This run uses the IHP SG13G2 PDK with a modified .lib file. The gates' delay, capacitance and power values were changed, so the results differ from those of the original IHP SG13G2. The other PDK files (.lef, .gds, wire RC) are unchanged.

$ cat config.mk
export PLATFORM = ihp-sg13g2
export DESIGN_NAME = uart_rx
export DESIGN_NICKNAME = d
export VERILOG_FILES = /design/src/rtl/uart_pkg.sv /design/src/rtl/uart_rx_sync.sv /design/src/rtl/uart_rx.sv
export SDC_FILE = /design/constraint.sdc
export NUM_CORES = 1
export LEC_CHECK = 0
export ABC_AREA = 1
export BUFFER_PORTS_ARGS = -buffer_cell sg13g2_buf_1
export CORE_MARGIN = 35
export CORE_UTILIZATION = 25
export CTS_BUF_LIST = sg13g2_buf_4 sg13g2_buf_8 sg13g2_buf_16
export CTS_CLUSTER_SIZE = 5
export DETAILED_ROUTE_END_ITERATION = 10
export LIB_FILES = /design/modified/sg13g2_stdcell_typ_1p20V_25C.lib
export SETUP_SLACK_MARGIN = 0.15
export SLEW_MARGIN = 20
export SYNTH_ARGS = -nofsm -noshare
export SYNTH_HDL_FRONTEND = slang
export SYNTH_SLANG_ARGS = --single-unit
$ cat constraint.sdc
create_clock -name clk -period 4.86 [get_ports clk]
set_input_delay 0.729 -clock clk [delete_from_list [all_inputs] [get_ports clk]]
set_output_delay 0.729 -clock clk [all_outputs]
set_load 0.05 [all_outputs]
$ cat src/rtl/uart_pkg.sv
// Definitions shared by the UART receiver and transmitter: FSM encoding and frame constants.
package uart_pkg;

  typedef enum logic [1:0] {
    IDLE  = 2'd0,
    START = 2'd1,
    DATA  = 2'd2,
    STOP  = 2'd3
  } uart_state_e;

  localparam int DATA_BITS          = 8;
  localparam int DEFAULT_OVERSAMPLE = 16;

endpackage

$ cat src/rtl/uart_rx_sync.sv
// Metastability synchronizer for the asynchronous rx line; flops reset to the idle level (1).
module uart_rx_sync #(
  parameter int SYNC_STAGES = 2
) (
  input  logic clk,
  input  logic rst,
  input  logic d_i,
  output logic q_o
);

  logic [SYNC_STAGES-1:0] sync_q;

  always_ff @(posedge clk or posedge rst) begin
    if (rst) sync_q <= '1;
    else     sync_q <= {sync_q[SYNC_STAGES-2:0], d_i};
  end

  assign q_o = sync_q[SYNC_STAGES-1];

endmodule

$ cat src/rtl/uart_rx.sv
// 8N1 UART receiver driven by an OVERSAMPLE x baud tick strobe.
// Define UART_RX_FRAME_ERR_EN to add the registered o_frame_err output (inverse of the stop bit).
module uart_rx
  import uart_pkg::*;
#(
  parameter int OVERSAMPLE  = DEFAULT_OVERSAMPLE,
  parameter int SYNC_STAGES = 2
) (
  input  logic                 clk,
  input  logic                 rst,
  input  logic                 tick,
  input  logic                 rx,
  output logic [DATA_BITS-1:0] rx_data,
  output logic                 o_rx_done
`ifdef UART_RX_FRAME_ERR_EN
  ,output logic                o_frame_err
`endif
);

  localparam int CW = $clog2(OVERSAMPLE);
  localparam int BW = $clog2(DATA_BITS);
  localparam logic [CW-1:0] HALF_M1  = CW'(OVERSAMPLE/2 - 1);
  localparam logic [CW-1:0] FULL_M1  = CW'(OVERSAMPLE - 1);
  localparam logic [BW-1:0] LAST_BIT = BW'(DATA_BITS - 1);

  logic line;

  uart_rx_sync #(.SYNC_STAGES(SYNC_STAGES)) u_sync (
    .clk (clk),
    .rst (rst),
    .d_i (rx),
    .q_o (line)
  );

  uart_state_e          state_q,    state_d;
  logic [CW-1:0]        tick_cnt_q, tick_cnt_d;
  logic [BW-1:0]        bit_cnt_q,  bit_cnt_d;
  logic [DATA_BITS-1:0] shift_q,    shift_d;
  logic [DATA_BITS-1:0] rx_data_q,  rx_data_d;
  logic                 rx_done_q,  rx_done_d;
`ifdef UART_RX_FRAME_ERR_EN
  logic                 ferr_q,     ferr_d;
`endif

  always_comb begin
    state_d    = state_q;
    tick_cnt_d = tick_cnt_q;
    bit_cnt_d  = bit_cnt_q;
    shift_d    = shift_q;
    rx_data_d  = rx_data_q;
    rx_done_d  = 1'b0;
`ifdef UART_RX_FRAME_ERR_EN
    ferr_d     = ferr_q;
`endif
    case (state_q)
      IDLE: begin
        tick_cnt_d = '0;
        bit_cnt_d  = '0;
        if (!line) state_d = START;
      end
      // Mid-start-bit check rejects glitches shorter than half a bit.
      START: if (tick) begin
        if (tick_cnt_q == HALF_M1) begin
          tick_cnt_d = '0;
          bit_cnt_d  = '0;
          state_d    = line ? IDLE : DATA;
        end else begin
          tick_cnt_d = tick_cnt_q + CW'(1);
        end
      end
      DATA: if (tick) begin
        if (tick_cnt_q == FULL_M1) begin
          tick_cnt_d = '0;
          shift_d    = {line, shift_q[DATA_BITS-1:1]};
          bit_cnt_d  = bit_cnt_q + BW'(1);
          if (bit_cnt_q == LAST_BIT) state_d = STOP;
        end else begin
          tick_cnt_d = tick_cnt_q + CW'(1);
        end
      end
      STOP: if (tick) begin
        if (tick_cnt_q == FULL_M1) begin
          tick_cnt_d = '0;
          rx_data_d  = shift_q;
          rx_done_d  = 1'b1;
`ifdef UART_RX_FRAME_ERR_EN
          ferr_d     = ~line;
`endif
          state_d    = IDLE;
        end else begin
          tick_cnt_d = tick_cnt_q + CW'(1);
        end
      end
      default: state_d = IDLE;
    endcase
  end

  always_ff @(posedge clk or posedge rst) begin
    if (rst) begin
      state_q    <= IDLE;
      tick_cnt_q <= '0;
      bit_cnt_q  <= '0;
      shift_q    <= '0;
      rx_data_q  <= '0;
      rx_done_q  <= 1'b0;
`ifdef UART_RX_FRAME_ERR_EN
      ferr_q     <= 1'b0;
`endif
    end else begin
      state_q    <= state_d;
      tick_cnt_q <= tick_cnt_d;
      bit_cnt_q  <= bit_cnt_d;
      shift_q    <= shift_d;
      rx_data_q  <= rx_data_d;
      rx_done_q  <= rx_done_d;
`ifdef UART_RX_FRAME_ERR_EN
      ferr_q     <= ferr_d;
`endif
    end
  end

  assign rx_data   = rx_data_q;
  assign o_rx_done = rx_done_q;
`ifdef UART_RX_FRAME_ERR_EN
  assign o_frame_err = ferr_q;
`endif

endmodule

$ cat ihp-sg13g2_excerpts/config.mk
# Some lines of ihp-sg13g2/config.mk
# The design's config.mk overrides what is set with ?=.
export DONT_USE_CELLS += \
sg13g2_lgcp_1 \
sg13g2_sighold \
sg13g2_slgcp_1 \
sg13g2_dfrbp_2
export IO_PLACER_V ?= Metal2
export IO_PLACER_H ?= Metal3
export MIN_ROUTING_LAYER    ?= Metal2
export MAX_ROUTING_LAYER    ?= Metal5
$ cat ihp-sg13g2_excerpts/tech.lef
# Some lines of ihp-sg13g2/lef/sg13g2_tech.lef
LAYER Metal1
  TYPE ROUTING ;
  DIRECTION HORIZONTAL ;
  PITCH 0.42 ;
  WIDTH 0.16 ;
END Metal1
LAYER Metal2
  TYPE ROUTING ;
  DIRECTION VERTICAL ;
  PITCH 0.48 ;
  WIDTH 0.20 ;
END Metal2
LAYER Metal3
  TYPE ROUTING ;
  DIRECTION HORIZONTAL ;
  PITCH 0.42 ;
  WIDTH 0.20 ;
END Metal3
LAYER Metal4
  TYPE ROUTING ;
  DIRECTION VERTICAL ;
  PITCH 0.48 ;
  WIDTH 0.20 ;
END Metal4
LAYER Metal5
  TYPE ROUTING ;
  DIRECTION HORIZONTAL ;
  PITCH 0.42 ;
  WIDTH 0.20 ;
END Metal5
# Some lines of ihp-sg13g2/lef/sg13g2_stdcell.lef
SITE CoreSite
  CLASS CORE ;
  SIZE 0.48 BY 3.78 ;
END CoreSite
$ cat ihp-sg13g2_excerpts/setRC.tcl
# Some lines of ihp-sg13g2/setRC.tcl
# Resistance in kohm and capacitance in pF, per um of wire. Final timing uses extracted values instead.
set_layer_rc -layer Metal2 -resistance 2.53519E-03 -capacitance 1.69121E-04
set_layer_rc -layer Metal3 -resistance 1.54329E-03 -capacitance 1.82832E-04
set_layer_rc -layer Metal4 -resistance 6.31424E-04 -capacitance 1.66454E-04
set_layer_rc -layer Metal5 -resistance 6.84051E-04 -capacitance 8.57431E-05
set_wire_rc -signal -resistance 2.07259E-03 -capacitance 1.73072E-04
set_wire_rc -clock -resistance 2.48603E-03 -capacitance 1.44812E-04
$ cat ihp-sg13g2_excerpts/modified/cells.lib
/* Modified .lib (not the original IHP SG13G2 values) */
/* An excerpt, not the whole library; the values are the modified ones that the flow read. Cells:
   for some kinds of gate, the type with the most total area after synthesis of the first run. It
   also covers part of the worst setup path after layout of the first run. Some of that path's arcs
   have their delay table, with only the index points near the path's slews and loads. Of an arc's
   conditions, only those that set its delay on the path are kept. The other tables are samples, cut
   to their first index points. Everything else is left out. */
/* /design/modified/sg13g2_stdcell_typ_1p20V_25C.lib (modified) */
library (sg13g2_stdcell_typ_1p20V_25C) {
  delay_model : table_lookup;
  capacitive_load_unit (1,pf);
  leakage_power_unit : "1pW";
  time_unit : "1ns";
  voltage_unit : "1V";
  nom_voltage : 1.2;
  power_lut_template (POWER_7x7ds1) {
    variable_1 : input_transition_time;
    variable_2 : total_output_net_capacitance;
  }
  lu_table_template (TIMING_DELAY_7x7ds1) {
    variable_1 : input_net_transition;
    variable_2 : total_output_net_capacitance;
  }
  power_lut_template (passive_POWER_7x1ds1) {
    variable_1 : input_transition_time;
  }
  cell (sg13g2_a21oi_1) {
    area : 9.072;
    cell_leakage_power : 154.544;
    pin (Y) {
      direction : "output";
      function : "!((A1*A2)+B1)";
      timing () {
        related_pin : "B1";
        timing_sense : negative_unate;
        timing_type : combinational;
        when : "(A1 * !A2)";
        cell_rise (TIMING_DELAY_7x7ds1) {
          index_1 ("0.0186, 0.0966");
          index_2 ("0.001, 0.0234, 0.039");
          values ( \
            "0.0783257, 0.314851, 0.475174", \
            "0.126509, 0.377221, 0.537983" \
          );
        }
      }
    }
    pin (A1) {
      direction : "input";
      capacitance : 0.00373726;
      rise_capacitance : 0.00370254;
      fall_capacitance : 0.00377198;
    }
    pin (A2) {
      direction : "input";
      capacitance : 0.00378137;
      rise_capacitance : 0.00383882;
      fall_capacitance : 0.00372392;
    }
    pin (B1) {
      direction : "input";
      capacitance : 0.00356908;
      rise_capacitance : 0.00365651;
      fall_capacitance : 0.00348166;
    }
  }
  cell (sg13g2_and2_1) {
    area : 9.072;
    cell_leakage_power : 188.526;
    pin (X) {
      direction : "output";
      function : "(A*B)";
      timing () {
        related_pin : "A";
        timing_sense : positive_unate;
        timing_type : combinational;
        cell_rise (TIMING_DELAY_7x7ds1) {
          index_1 ("0.0186, 0.0966, 0.174");
          index_2 ("0.001, 0.0234, 0.039");
          values ( \
            "0.0729272, 0.14859, 0.196664", \
            "0.108336, 0.18507, 0.233059", \
            "0.131572, 0.209215, 0.257453" \
          );
        }
      }
    }
    pin (A) {
      direction : "input";
      capacitance : 0.0022883;
      rise_capacitance : 0.00228993;
      fall_capacitance : 0.00228667;
    }
    pin (B) {
      direction : "input";
      capacitance : 0.00228251;
      rise_capacitance : 0.00233055;
      fall_capacitance : 0.00223447;
    }
  }
  cell (sg13g2_buf_1) {
    area : 7.2576;
    pin (X) {
      direction : "output";
      function : "A";
      timing () {
        related_pin : "A";
        timing_sense : positive_unate;
        timing_type : combinational;
        cell_rise (TIMING_DELAY_7x7ds1) {
          index_1 ("0.0186, 0.0966, 0.174, 0.3294");
          index_2 ("0.0234, 0.039, 0.0648");
          values ( \
            "0.234089, 0.322549, 0.468563", \
            "0.302933, 0.391536, 0.537321", \
            "0.346681, 0.435116, 0.581146", \
            "0.411489, 0.499758, 0.645128" \
          );
        }
      }
    }
    pin (A) {
      direction : "input";
      capacitance : 0.00242183;
      rise_capacitance : 0.00245322;
      fall_capacitance : 0.00239043;
    }
  }
  cell (sg13g2_buf_8) {
    area : 23.5872;
    cell_leakage_power : 1025.18;
    pin (X) {
      direction : "output";
      function : "A";
    }
    pin (A) {
      direction : "input";
      capacitance : 0.00916538;
      rise_capacitance : 0.00931847;
      fall_capacitance : 0.00901231;
    }
  }
  cell (sg13g2_dfrbpq_1) {
    area : 48.9888;
    cell_leakage_power : 1015.93;
    pin (Q) {
      direction : "output";
      function : "IQ";
      timing () {
        related_pin : "CLK";
        timing_sense : non_unate;
        timing_type : rising_edge;
        cell_rise (TIMING_DELAY_7x7ds1) {
          index_1 ("0.0966, 0.174, 0.3294");
          index_2 ("0.001, 0.0234");
          values ( \
            "0.393582, 0.527195", \
            "0.445691, 0.579058", \
            "0.523746, 0.657068" \
          );
        }
      }
    }
    pin (CLK) {
      direction : "input";
      capacitance : 0.0025758;
      rise_capacitance : 0.0027615;
      fall_capacitance : 0.00235916;
      internal_power () {
        rise_power (passive_POWER_7x1ds1) {
          index_1 ("0.0186, 0.0966");
          values ( \
            "0.0102735, 0.00991427" \
          );
        }
      }
    }
    pin (D) {
      direction : "input";
      capacitance : 0.00132025;
      rise_capacitance : 0.00131086;
      fall_capacitance : 0.00132964;
    }
    pin (RESET_B) {
      direction : "input";
      capacitance : 0.00473059;
      rise_capacitance : 0.00473983;
      fall_capacitance : 0.00472289;
    }
    ff (IQ,IQN) {
      clear : "RESET_B'";
      clocked_on : "CLK";
      next_state : "D";
    }
  }
  cell (sg13g2_inv_1) {
    area : 5.4432;
    cell_leakage_power : 72.4537;
    pin (Y) {
      direction : "output";
      function : "!(A)";
      timing () {
        related_pin : "A";
        timing_sense : negative_unate;
        timing_type : combinational;
        cell_rise (TIMING_DELAY_7x7ds1) {
          index_1 ("0.0186, 0.0966, 0.174");
          index_2 ("0.001, 0.0234");
          values ( \
            "0.0386616, 0.159606", \
            "0.0748868, 0.239473", \
            "0.0929835, 0.302736" \
          );
        }
      }
    }
    pin (A) {
      direction : "input";
      capacitance : 0.00361299;
      rise_capacitance : 0.00367819;
      fall_capacitance : 0.00354779;
    }
  }
  cell (sg13g2_nand2_1) {
    area : 7.2576;
    cell_leakage_power : 103.994;
    pin (Y) {
      direction : "output";
      function : "!(A*B)";
      internal_power () {
        related_pin : "B";
        rise_power (POWER_7x7ds1) {
          index_1 ("0.0186, 0.0966");
          index_2 ("0.001, 0.0234, 0.039");
          values ( \
            "0.00203324, 0.00218702, 0.0021613", \
            "0.00187423, 0.00204513, 0.00205055" \
          );
        }
      }
    }
    pin (A) {
      direction : "input";
      capacitance : 0.00354969;
      rise_capacitance : 0.003601;
      fall_capacitance : 0.00349839;
    }
    pin (B) {
      direction : "input";
      capacitance : 0.00366309;
      rise_capacitance : 0.00380812;
      fall_capacitance : 0.00351805;
    }
  }
  cell (sg13g2_nand2_2) {
    area : 10.8864;
    pin (Y) {
      direction : "output";
      function : "!(A*B)";
      timing () {
        related_pin : "A";
        timing_sense : negative_unate;
        timing_type : combinational;
        cell_fall (TIMING_DELAY_7x7ds1) {
          index_1 ("0.0186, 0.0966, 0.174");
          index_2 ("0.001, 0.0468");
          values ( \
            "0.0369195, 0.170888", \
            "0.0647234, 0.225947", \
            "0.080411, 0.273771" \
          );
        }
      }
    }
    pin (A) {
      direction : "input";
      capacitance : 0.00687769;
      rise_capacitance : 0.00699159;
      fall_capacitance : 0.00676381;
    }
    pin (B) {
      direction : "input";
      capacitance : 0.00702715;
      rise_capacitance : 0.00732134;
      fall_capacitance : 0.00673296;
    }
  }
  cell (sg13g2_nor2_1) {
    area : 7.2576;
    cell_leakage_power : 150.921;
    pin (Y) {
      direction : "output";
      function : "!(A+B)";
      internal_power () {
        related_pin : "B";
        rise_power (POWER_7x7ds1) {
          index_1 ("0.0186, 0.0966, 0.174");
          index_2 ("0.001, 0.0234, 0.039");
          values ( \
            "0.00145998, 0.00173305, 0.00173469", \
            "0.00140546, 0.0015675, 0.00159072", \
            "0.00150617, 0.00155305, 0.00156549" \
          );
        }
      }
    }
    pin (A) {
      direction : "input";
      capacitance : 0.00304068;
      rise_capacitance : 0.00301218;
      fall_capacitance : 0.00306918;
    }
    pin (B) {
      direction : "input";
      capacitance : 0.00291906;
      rise_capacitance : 0.00299277;
      fall_capacitance : 0.00284534;
    }
  }
  cell (sg13g2_nor2b_2) {
    area : 12.7008;
    pin (Y) {
      direction : "output";
      function : "!(A+!B_N)";
      timing () {
        related_pin : "A";
        timing_sense : negative_unate;
        timing_type : combinational;
        cell_rise (TIMING_DELAY_7x7ds1) {
          index_1 ("0.0186, 0.0966");
          index_2 ("0.001, 0.0468");
          values ( \
            "0.0362518, 0.196963", \
            "0.0605403, 0.238647" \
          );
        }
      }
    }
    pin (A) {
      direction : "input";
      capacitance : 0.00567165;
      rise_capacitance : 0.00582798;
      fall_capacitance : 0.00551533;
    }
    pin (B_N) {
      direction : "input";
      capacitance : 0.00268047;
      rise_capacitance : 0.00272502;
      fall_capacitance : 0.00263592;
    }
  }
  cell (sg13g2_o21ai_1) {
    area : 9.072;
    cell_leakage_power : 179.829;
    pin (Y) {
      direction : "output";
      function : "!((A1+A2)*B1)";
      timing () {
        related_pin : "A1";
        timing_sense : negative_unate;
        timing_type : combinational;
        cell_rise (TIMING_DELAY_7x7ds1) {
          index_1 ("0.0186, 0.0966");
          index_2 ("0.001, 0.0234");
          values ( \
            "0.114967, 0.384638", \
            "0.163999, 0.440375" \
          );
        }
      }
    }
    pin (A1) {
      direction : "input";
      capacitance : 0.00401214;
      rise_capacitance : 0.00412237;
      fall_capacitance : 0.00390191;
    }
    pin (A2) {
      direction : "input";
      capacitance : 0.00397531;
      rise_capacitance : 0.00419777;
      fall_capacitance : 0.00375286;
    }
    pin (B1) {
      direction : "input";
      capacitance : 0.00381946;
      rise_capacitance : 0.00392655;
      fall_capacitance : 0.00371237;
    }
  }
}
# results with the modified .lib
### The excerpt's cells in the synthesized netlist of the first run

Cells by type
* dfrbpq_1: number 28, area of all instances 1371.7 um^2
* nor2_1: number 26, area of all instances 188.7 um^2
* nand2_1: number 17, area of all instances 123.4 um^2
* inv_1: number 19, area of all instances 103.4 um^2
* o21ai_1: number 9, area of all instances 81.6 um^2
* a21oi_1: number 8, area of all instances 72.6 um^2
* buf_8: number 2, area of all instances 47.2 um^2
* nand2_2: number 4, area of all instances 43.5 um^2
* and2_1: number 2, area of all instances 18.1 um^2
* nor2b_2: number 1, area of all instances 12.7 um^2
* other types (6): number 20, area of all instances 186.9 um^2
* all cells: number 136, area of all instances 2249.9 um^2

### Worst setup path after layout of the first run, arc by arc

Loads are pin plus wire capacitance. Wire resistance can move a delay away from a plain table lookup.

* path type: register to register
* launch clock arrival: 0.4499 ns

Arc by arc
* dfrbpq_1: pins CLK -> Q, edges rise -> rise, input wire delay 0.0000 ns, slew at the input 0.0968 ns, fanout 3, load capacitance 0.0158 pF, arc delay 0.4822 ns
* nand2_2: pins A -> Y, edges rise -> fall, input wire delay 0.0002 ns, slew at the input 0.1472 ns, fanout 2, load capacitance 0.0101 pF, arc delay 0.1114 ns
* nor2b_2: pins A -> Y, edges fall -> rise, input wire delay 0.0001 ns, slew at the input 0.0813 ns, fanout 3, load capacitance 0.0158 pF, arc delay 0.1123 ns
* nand2_2: pins A -> Y, edges rise -> fall, input wire delay 0.0002 ns, slew at the input 0.1044 ns, fanout 3, load capacitance 0.0198 pF, arc delay 0.1334 ns
* nor2_2: pins B -> Y, edges fall -> rise, input wire delay 0.0003 ns, slew at the input 0.1073 ns, fanout 5, load capacitance 0.0245 pF, arc delay 0.1657 ns
* buf_1: pins A -> X, edges rise -> rise, input wire delay 0.0002 ns, slew at the input 0.1479 ns, fanout 6, load capacitance 0.0249 pF, arc delay 0.3403 ns
* buf_1: pins A -> X, edges rise -> rise, input wire delay 0.0003 ns, slew at the input 0.2195 ns, fanout 8, load capacitance 0.0386 pF, arc delay 0.4516 ns
* nor2_1: pins B -> Y, edges rise -> fall, input wire delay 0.0004 ns, slew at the input 0.3310 ns, fanout 1, load capacitance 0.0068 pF, arc delay 0.1232 ns
* a21oi_1: pins B1 -> Y, edges fall -> rise, input wire delay 0.0001 ns, slew at the input 0.0914 ns, fanout 1, load capacitance 0.0018 pF, arc delay 0.1322 ns

* data arrival time: 2.5038 ns
* required time: 5.0371 ns
* setup slack: 2.5333 ns

# results with the modified .lib
==> metrics.txt, run 1 <==
Seq/Total Area, Yosys 0.610; slowest stage cell on the critical path sg13g2_dfrbpq_1; leading cell types in the layout, fill and taps excluded sg13g2_dfrbpq_1 (28), sg13g2_nor2_1 (26), sg13g2_inv_1 (19), sg13g2_buf_1 (19), sg13g2_nand2_1 (17); WP buf/inv 2; setup repair after global routing missed its margin false; final global-route overflow total 0; Yosys cell types 16; leak pwr 660 nW; DR iter-0 viols 27; status finished, final reports clean; Synthesized Nets 140; Clock Sink Count 28; Cell Area, Placed 2340 sq um; endpoint type of the worst setup path register; period utilization 0.479; Setup TNS 0 ns; Hold Startpoint u_sync.sync_q[0]; max-fanout violation count 0; worst stage delay on the critical path 0.48 ns; CP Data Required Time 5.04 ns; hpwl dp 2.53 mm; arrival time at the worst endpoint 2.50 ns; width of the chip 165 um; final critical-path required period 2.33 ns; first-pass GRT wire length 5.10 mm; critical setup path kind reg2reg; post-detailed-route DRC marker count 0; layout cell share with drive strength beyond 1 0.0823; Syn Std Cell Area 2250 sq um; initial antenna violation count 0; CTS tree built; CTS Hold Bufs 0; CTS buffer count 5; layout net count 164; crit path cell chain nand2_2, nor2b_2, nand2_2, nor2_2, buf_1, buf_1, nor2_1, a21oi_1; Die Y-Extent 165 um; number of placement rows 24; most common cell after layout, fill and taps aside sg13g2_dfrbpq_1; worst hold-check slack 0.441 ns; overall power after layout 0.702 mW; maximum number of pins on one net before global-route repair 9; post-placement setup slack 2.06 ns; clk root buf sg13g2_buf_4; total routing usage reported by global routing 0.0175; Hold EP u_sync.sync_q[1]; number of buffers inserted by post-CTS setup repair 0; Vias 858; starting density of the core 0.262; final hold vios 0; number of tap cells inserted 0; Fmax achieved 430 MHz; Die Footprint 27,200 sq um; worst-skew pair later-pin latency 0.45 ns; area occupied by multi-input gates 720 sq um; n_diodes 0; CTS HTree Levels 2; weighted congestion at the end of routability-driven global placement 0.481; Top Ports 13; Worst R2R Start tick_cnt_q[0]; synthesis-to-finish area growth 7.26%; clock slew at reported path FFs 0.10 ns; count of state elements after synthesis 28; post-layout worst setup margin 2.53 ns; depth of the most critical reg-to-reg path 8; number of buffers on the longest clock path 2; WL Metal4 13 um; critical path launch point type register; capture instance of the worst register-to-register path rx_data[3]; R2R Setup Slk 2.53 ns; core region area 8580 sq um; Antenna Nets Post-Route 0; drt pass-1 iters 4; drt wl/cell 20.7 um; Synth warnings 1; Resize count post-CTS 0; max-slew violation count 0; Via-to-Cell Ratio 5.43; wire length on Metal3 1.61 mm; count of non-filler cells in the finished layout 158; # setup viols final 0; remaining max-slew budget at the tightest pin 0.805; length of routed wiring on Metal2 1.65 mm; sequential cell area in the final layout 1370 sq um; area of all placed cells without fillers 2410 sq um; worst hold path type reg2reg; Slew @ Worst Pin 0.488 ns; synthesized instance count 136; # port buffers 12; worst hold path cell count 0; Routed Wire Length 3.28 mm; placed cell count 153; post-layout util 0.281; CP delay by family, top buffers and inverters; average instance area after synthesis 16.5 sq um; areal power density over the cells 291 nW/um^2; VDD IR max 1.03 mV; fill count 599; maximum fanout count along the critical path 8; vias in the first global route 885; Max Cap Viol 0; clock skew 0.00504 ns
[worst max path at each step]
| stage | slack [ns] | depth (start not counted) | start | endpoint |
|---|---|---|---|---|
| finish | 2.53 | 8 | tick_cnt_q[0] | rx_data[3] |
| global route | 2.31 | 8 | tick_cnt_q[0] | rx_data[0] |
| CTS | 2.50 | 8 | tick_cnt_q[0] | rx_data[4] |
| detailed placement | 2.06 | 9 | tick | rx_data[3] |
| global placement | 2.08 | 8 | tick | rx_data[4] |
| floorplan | 2.68 | 1 | rst | bit_cnt_q[0] |
[registers in the layout (all words and copies together) (netlist names)]
register       count
o_rx_done          1
shift_q            8
u_sync.sync_q      2
bit_cnt_q          3
rx_data            8
state_q            2
tick_cnt_q         4
[routing by layer]
metal   GRT usage  vias to the layer above  share of wire
Metal5          0                        -              0
Metal4          0                        0         0.0040
Metal3     0.0315                        4           0.49
Metal2     0.0392                      362           0.50
Metal1          -                      492              -
[area by class of cell]
class | instances | area share
Clock buffer | 5 | 0.0301
Timing Repair Buffer | 19 | 0.0571
Inverter | 20 | 0.0459
Multi-Input combinational cell | 86 | 0.298
Sequential cell | 28 | 0.568
[cell families (layout without fill, tap and decap cells)]
kind of cell,Yosys count,after routing,synth area share
and+or+nand+nor,69,69,0.252
DFF,28,28,0.610
buffers and inverters,22,44,0.0702
AOI/OAI and AO/OA,17,17,0.0685
[Yosys cell counts]
cell type,count,area share
sg13g2_nand3b_1,1,0.0056
sg13g2_inv_1,19,0.046
sg13g2_o21ai_1,9,0.036
sg13g2_and2_1,2,0.0081
sg13g2_nand2_1,17,0.055
sg13g2_nor2b_1,5,0.020
sg13g2_nor3_1,10,0.040
sg13g2_dfrbpq_1,28,0.61
sg13g2_nor2_2,2,0.0097
sg13g2_a21oi_1,8,0.032
sg13g2_buf_8,2,0.021
sg13g2_nor2_1,26,0.084
sg13g2_inv_2,1,0.0032
sg13g2_nand3_1,1,0.0040
sg13g2_nor2b_2,1,0.0056
sg13g2_nand2_2,4,0.019
[report_power, final]
part / switching, mW / total [mW] / internal (mW)
logic: 0.138 / 0.191 / 0.0533
clock network: 0.0455 / 0.0785 / 0.0324
registers: 0.0362 / 0.432 / 0.396
total: 0.219 / 0.702 / 0.482
[worst reg2reg max path, stage delays in order, from the launching register on]
cell and delay (ns):
sg13g2_dfrbpq_1 0.48, sg13g2_nand2_2 0.11, sg13g2_nor2b_2 0.11, sg13g2_nand2_2 0.13
sg13g2_nor2_2 0.17, sg13g2_buf_1 0.34, sg13g2_buf_1 0.45, sg13g2_nor2_1 0.12
sg13g2_a21oi_1 0.13
Note: power is estimated with default switching activity, not from simulation.
==> run 2, diff against run 1 <==
==> constraint.sdc (replaced) <==
create_clock -name clk -period 2.3 [get_ports clk]
set_input_delay 0.345 -clock clk [delete_from_list [all_inputs] [get_ports clk]]
set_output_delay 0.345 -clock clk [all_outputs]
set_load 0.05 [all_outputs]
# results with the modified .lib
==> metrics.txt, run 2 (synthesized netlist as in run 1, its figures left out) <==
depth of the most critical reg-to-reg path 7 (-1); number of tap cells inserted 0 (unchanged); most common cell after layout, fill and taps aside sg13g2_dfrbpq_1; remaining max-slew budget at the tightest pin 0.812 (+0.00630); CTS Hold Bufs 0 (unchanged); crit path cell chain nand2_2, nor2b_2, nand2_2, nor2_2, buf_1, nand2_1, o21ai_1; slowest stage cell on the critical path sg13g2_dfrbpq_1; starting density of the core 0.262 (unchanged); final critical-path required period 1.94 ns (-0.389 ns); maximum number of pins on one net before global-route repair 9 (unchanged); core region area 8580 sq um (unchanged); worst hold path cell count 2 (+2); clock slew at reported path FFs 0.09 ns (about the same); leak pwr 661 nW (+0.17%); fill count 595 (-0.67%); area of all placed cells without fillers 2420 sq um (+0.30%); critical setup path kind reg2reg; overall power after layout 1.48 mW (+110%); drt wl/cell 20.6 um (-0.40%); Antenna Nets Post-Route 0 (unchanged); endpoint type of the worst setup path register; CP delay by family, top simple AND/OR/NAND/NOR gates; max-fanout violation count 0 (unchanged); total routing usage reported by global routing 0.0173 (-0.000183); Routed Wire Length 3.26 mm (-0.40%); areal power density over the cells 610 nW/um^2 (+110%); post-detailed-route DRC marker count 0 (unchanged); DR iter-0 viols 28 (+3.7%); Die Y-Extent 165 um (unchanged); maximum fanout count along the critical path 8 (unchanged); critical path launch point type register; Vias 863 (+0.58%); path length in cells of the critical path 7 (-1); final global-route overflow total 0 (unchanged); VDD IR max 2.37 mV (+130%); worst stage delay on the critical path 0.49 ns (about the same); layout net count 164 (unchanged); vias in the first global route 857 (-3.2%); worst-skew pair later-pin latency 0.45 ns (about the same); CTS buffer count 5 (unchanged); clock skew 0.00561 ns (+0.000567 ns); Fmax achieved 516 MHz (+20%); Cell Area, Placed 2350 sq um (+0.31%); number of buffers inserted by post-CTS setup repair 0 (unchanged); CTS tree built; layout cell share with drive strength beyond 1 0.108 (+0.0253); CTS HTree Levels 2 (unchanged); width of the chip 165 um (unchanged); max-slew violation count 0 (unchanged); # port buffers 12 (unchanged); status finished, final reports clean; Die Footprint 27,200 sq um (unchanged); setup repair after global routing missed its margin false; Top Ports 13 (unchanged); worst hold path type in2reg; number of placement rows 24 (unchanged); first-pass GRT wire length 5.05 mm (-0.98%); CP Data Required Time 2.45 ns (-2.59 ns); hpwl dp 2.55 mm (+0.62%); # setup viols final 0 (unchanged); Max Cap Viol 0 (unchanged); n_diodes 0 (unchanged); final hold vios 0 (unchanged); leading cell types in the layout, fill and taps excluded sg13g2_dfrbpq_1 (28), sg13g2_nor2_1 (26), sg13g2_inv_1 (19); Via-to-Cell Ratio 5.46 (+0.58%); Clock Sink Count 28 (unchanged); synthesis-to-finish area growth 7.58%; critical path's most frequent cell sg13g2_nand2_2; drt pass-1 iters 4 (unchanged); Setup TNS 0 ns (unchanged); period utilization 0.842 (+0.364); Resize count post-CTS 0 (unchanged); weighted congestion at the end of routability-driven global placement 0.479 (-0.48%); number of buffers on the longest clock path 2 (unchanged); WP buf/inv 1 (-1); Slew @ Worst Pin 0.472 ns (-0.0158 ns); initial antenna violation count 0 (unchanged); arrival time at the worst endpoint 2.08 ns (-0.42 ns); clk root buf sg13g2_buf_4
-- run 2: changes by cell type in the layout (fill, tap and decap cells not counted) --
cell          previous run  this run
sg13g2_buf_2             0         4
sg13g2_buf_1            19        15
-- run 2: final cells by class --
class / instances / area [sq um] / share of cell area
clock buffers: 5 / 72.6 / 0.0300
flip-flops and latches: 28 / 1370 / 0.567
repair buffers: 19 / 145 / 0.0600
inverters: 20 / 111 / 0.0457
multi-input cells: 86 / 720 / 0.298
-- run 2: worst reg2reg max path, stage by stage (launching register included) --
cell             delay [ns]
sg13g2_dfrbpq_1        0.49
sg13g2_nand2_2         0.11
sg13g2_nor2b_2         0.11
sg13g2_nand2_2         0.13
sg13g2_nor2_2          0.15
sg13g2_buf_1           0.40
sg13g2_nand2_1         0.14
sg13g2_o21ai_1         0.10
-- run 2: through the flow --
step,hold slack (ns),setup slack [ns],util,instances
final,0.115,0.363,0.282,158
after global routing,0.101,0.189,0.282,158
after CTS,0.109,0.358,0.282,158
after detailed placement,0.398,0.301,0.274,153
after global placement,0.385,0.358,0.274,153
after floorplan,0.382,0.505,-,136
-- run 2: final timing paths --
kind                                  start          endpoint  slack [ns]
min in group asynchronous               rst        shift_q[6]        0.63
hold / removal                           rx  u_sync.sync_q[0]        0.11
hold reg to reg            u_sync.sync_q[0]  u_sync.sync_q[1]        0.44
setup / recovery              tick_cnt_q[0]        shift_q[2]        0.36
setup reg to reg              tick_cnt_q[0]        shift_q[2]        0.36
max in group asynchronous               rst        rx_data[0]        1.17
-- run 2: report_power, final --
part	switching [mW]	internal, mW
Sequential	0.0775	0.837
Combinational	0.290	0.113
Clock	0.0911	0.0684
Total	0.458	1.02
-- run 2: routing by layer --
layer / GRT usage / routed length, um
Metal2: 0.0397 / 1610
Metal5: 0 / 0
Metal4: 0 / 13
Metal3: 0.0304 / 1640
==> run 3, diff against run 2 <==
==> constraint.sdc (replaced) <==
create_clock -name clk -period 2 [get_ports clk]
set_input_delay 0.3 -clock clk [delete_from_list [all_inputs] [get_ports clk]]
set_output_delay 0.3 -clock clk [all_outputs]
set_load 0.05 [all_outputs]
# results with the modified .lib
==> metrics.txt, run 3 (synthesized netlist as in run 1, its figures left out) <==
maximum fanout count along the critical path 7 (-1); fill count 579 (-2.7%); clock skew 0.00698 ns (+0.00137 ns); vias in the first global route 894 (+4.3%); layout net count 167 (+1.8%); capture instance of the worst register-to-register path shift_q[5]; max-fanout violation count 0 (unchanged); count of non-filler cells in the finished layout 161 (+1.9%); initial antenna violation count 0 (unchanged); CTS Hold Bufs 0 (unchanged); width of the chip 165 um (unchanged); drt pass-1 iters 3 (-1); number of buffers on the longest clock path 2 (unchanged); final global-route overflow total 0 (unchanged); final hold vios 0 (unchanged); leading cell types in the layout, fill and taps excluded sg13g2_nor2_1 (26), sg13g2_dfrbpq_1 (26), sg13g2_inv_1 (19); area occupied by multi-input gates 720 sq um (unchanged); starting density of the core 0.262 (unchanged); clk root buf sg13g2_buf_4; CP Data Required Time 2.14 ns (-0.31 ns); # port buffers 12 (unchanged); number of placement rows 24 (unchanged); final critical-path required period 1.77 ns (-0.172 ns); endpoint type of the worst setup path register; CTS tree built; worst hold path type in2reg; # setup viols final 0 (unchanged); VDD IR max 4.02 mV (+70%); Clock Sink Count 28 (unchanged); status finished, final reports clean; clock slew at reported path FFs 0.10 ns (about the same); Critical Path Sink shift_q[5]; post-detailed-route DRC marker count 0 (unchanged); total routing usage reported by global routing 0.0180 (+0.000697); critical path launch point type register; WL Metal4 36 um (+180%); maximum number of pins on one net before global-route repair 9 (unchanged); origin of the worst setup path state_q[0]; hpwl dp 2.57 mm (+0.93%); period utilization 0.883 (+0.0404); number of tap cells inserted 0 (unchanged); remaining max-slew budget at the tightest pin 0.813 (+0.00156); setup repair after global routing missed its margin true; Via-to-Cell Ratio 5.40 (-1.1%); Die Footprint 27,200 sq um (unchanged); drt wl/cell 20.6 um (-0.21%); critical setup path kind reg2reg; CTS buffer count 5 (unchanged); Setup TNS 0 ns (unchanged); n_diodes 0 (unchanged); Antenna Nets Post-Route 0 (unchanged); Slew @ Worst Pin 0.468 ns (-0.00391 ns); placed cell count 154 (+0.65%); length of routed wiring on Metal2 1.75 mm (+8.4%); Worst R2R Start state_q[0]; first-pass GRT wire length 5.21 mm (+3.3%); layout cell share with drive strength beyond 1 0.124 (+0.0166); CTS HTree Levels 2 (unchanged); sequential cell area in the final layout 1380 sq um (+0.26%); Vias 870 (+0.81%); core region area 8580 sq um (unchanged); synthesis-to-finish area growth 10.3%; arrival time at the worst endpoint 1.90 ns (-0.18 ns); Max Cap Viol 0 (unchanged); DR iter-0 viols 21 (-25%); Routed Wire Length 3.32 mm (+1.7%); weighted congestion at the end of routability-driven global placement 0.479 (about the same); Fmax achieved 566 MHz (+9.7%); R2R Setup Slk 0.23 ns (-0.13 ns); overall power after layout 1.71 mW (+15%); post-layout util 0.289 (+0.00719); depth of the most critical reg-to-reg path 6 (-1); leak pwr 664 nW (+0.34%); max-slew violation count 0 (unchanged); wire length on Metal3 1.53 mm (-6.3%); Die Y-Extent 165 um (unchanged); areal power density over the cells 687 nW/um^2 (+13%); Top Ports 13 (unchanged); worst-skew pair later-pin latency 0.45 ns (about the same)
[run 3: timing repair]
item / in CTS / in global routing
hold endpoints to repair: 0 / 0
setup buffers: 0 / 2
setup endpoints to repair: 0 / 14
resized for setup: 0 / 4
[run 3: area by class of cell]
type / count / share of cell area
flip-flops and latches: 28 / 0.554
multi-input cells: 86 / 0.290
repair buffers: 22 / 0.0819
inverters: 20 / 0.0446
clock buffers: 5 / 0.0292
[run 3: critical path, cell delays in order, from the launching register on]
cell	delay (ns)
sg13g2_dfrbpq_1	0.49
sg13g2_inv_2	0.14
sg13g2_nand2_2	0.16
sg13g2_nor2_2	0.14
sg13g2_buf_2	0.30
sg13g2_nand2_1	0.12
sg13g2_o21ai_1	0.11
[run 3: worst min path at each step]
| stage | from | end | cells after the start |
|---|---|---|---|
| 6_report | rx | u_sync.sync_q[0] | 2 |
| 5_1_grt | rx | u_sync.sync_q[0] | 2 |
| 4_1_cts | rx | u_sync.sync_q[0] | 2 |
| 3_5_place_dp | u_sync.sync_q[0] | u_sync.sync_q[1] | 0 |
| 3_3_place_gp | u_sync.sync_q[0] | u_sync.sync_q[1] | 0 |
| 2_1_floorplan | u_sync.sync_q[0] | u_sync.sync_q[1] | 0 |
[run 3: per-stage QoR]
step	worst slack (ns)	cell area [sq um]	hold WS [ns]
2_1_floorplan	0.250	2250	0.382
3_3_place_gp	0.195	2370	0.384
3_5_place_dp	0.131	2370	0.389
4_1_cts	0.165	2440	0.0462
5_1_grt	0.133	2480	0.0438
6_report	0.234	2480	0.0619
[run 3: layer usage]
layer / part of all wire / track usage / up-vias
Metal5: 0 / 0 / -
Metal4: 0.011 / 0 / 0
Metal3: 0.46 / 0.0307 / 4
Metal2: 0.53 / 0.0425 / 369
Metal1: - / - / 497
[run 3: report_power, final]
part	internal, mW	switching [mW]
logic	0.130	0.332
clock network	0.0786	0.105
registers	0.967	0.0917
total	1.18	0.529
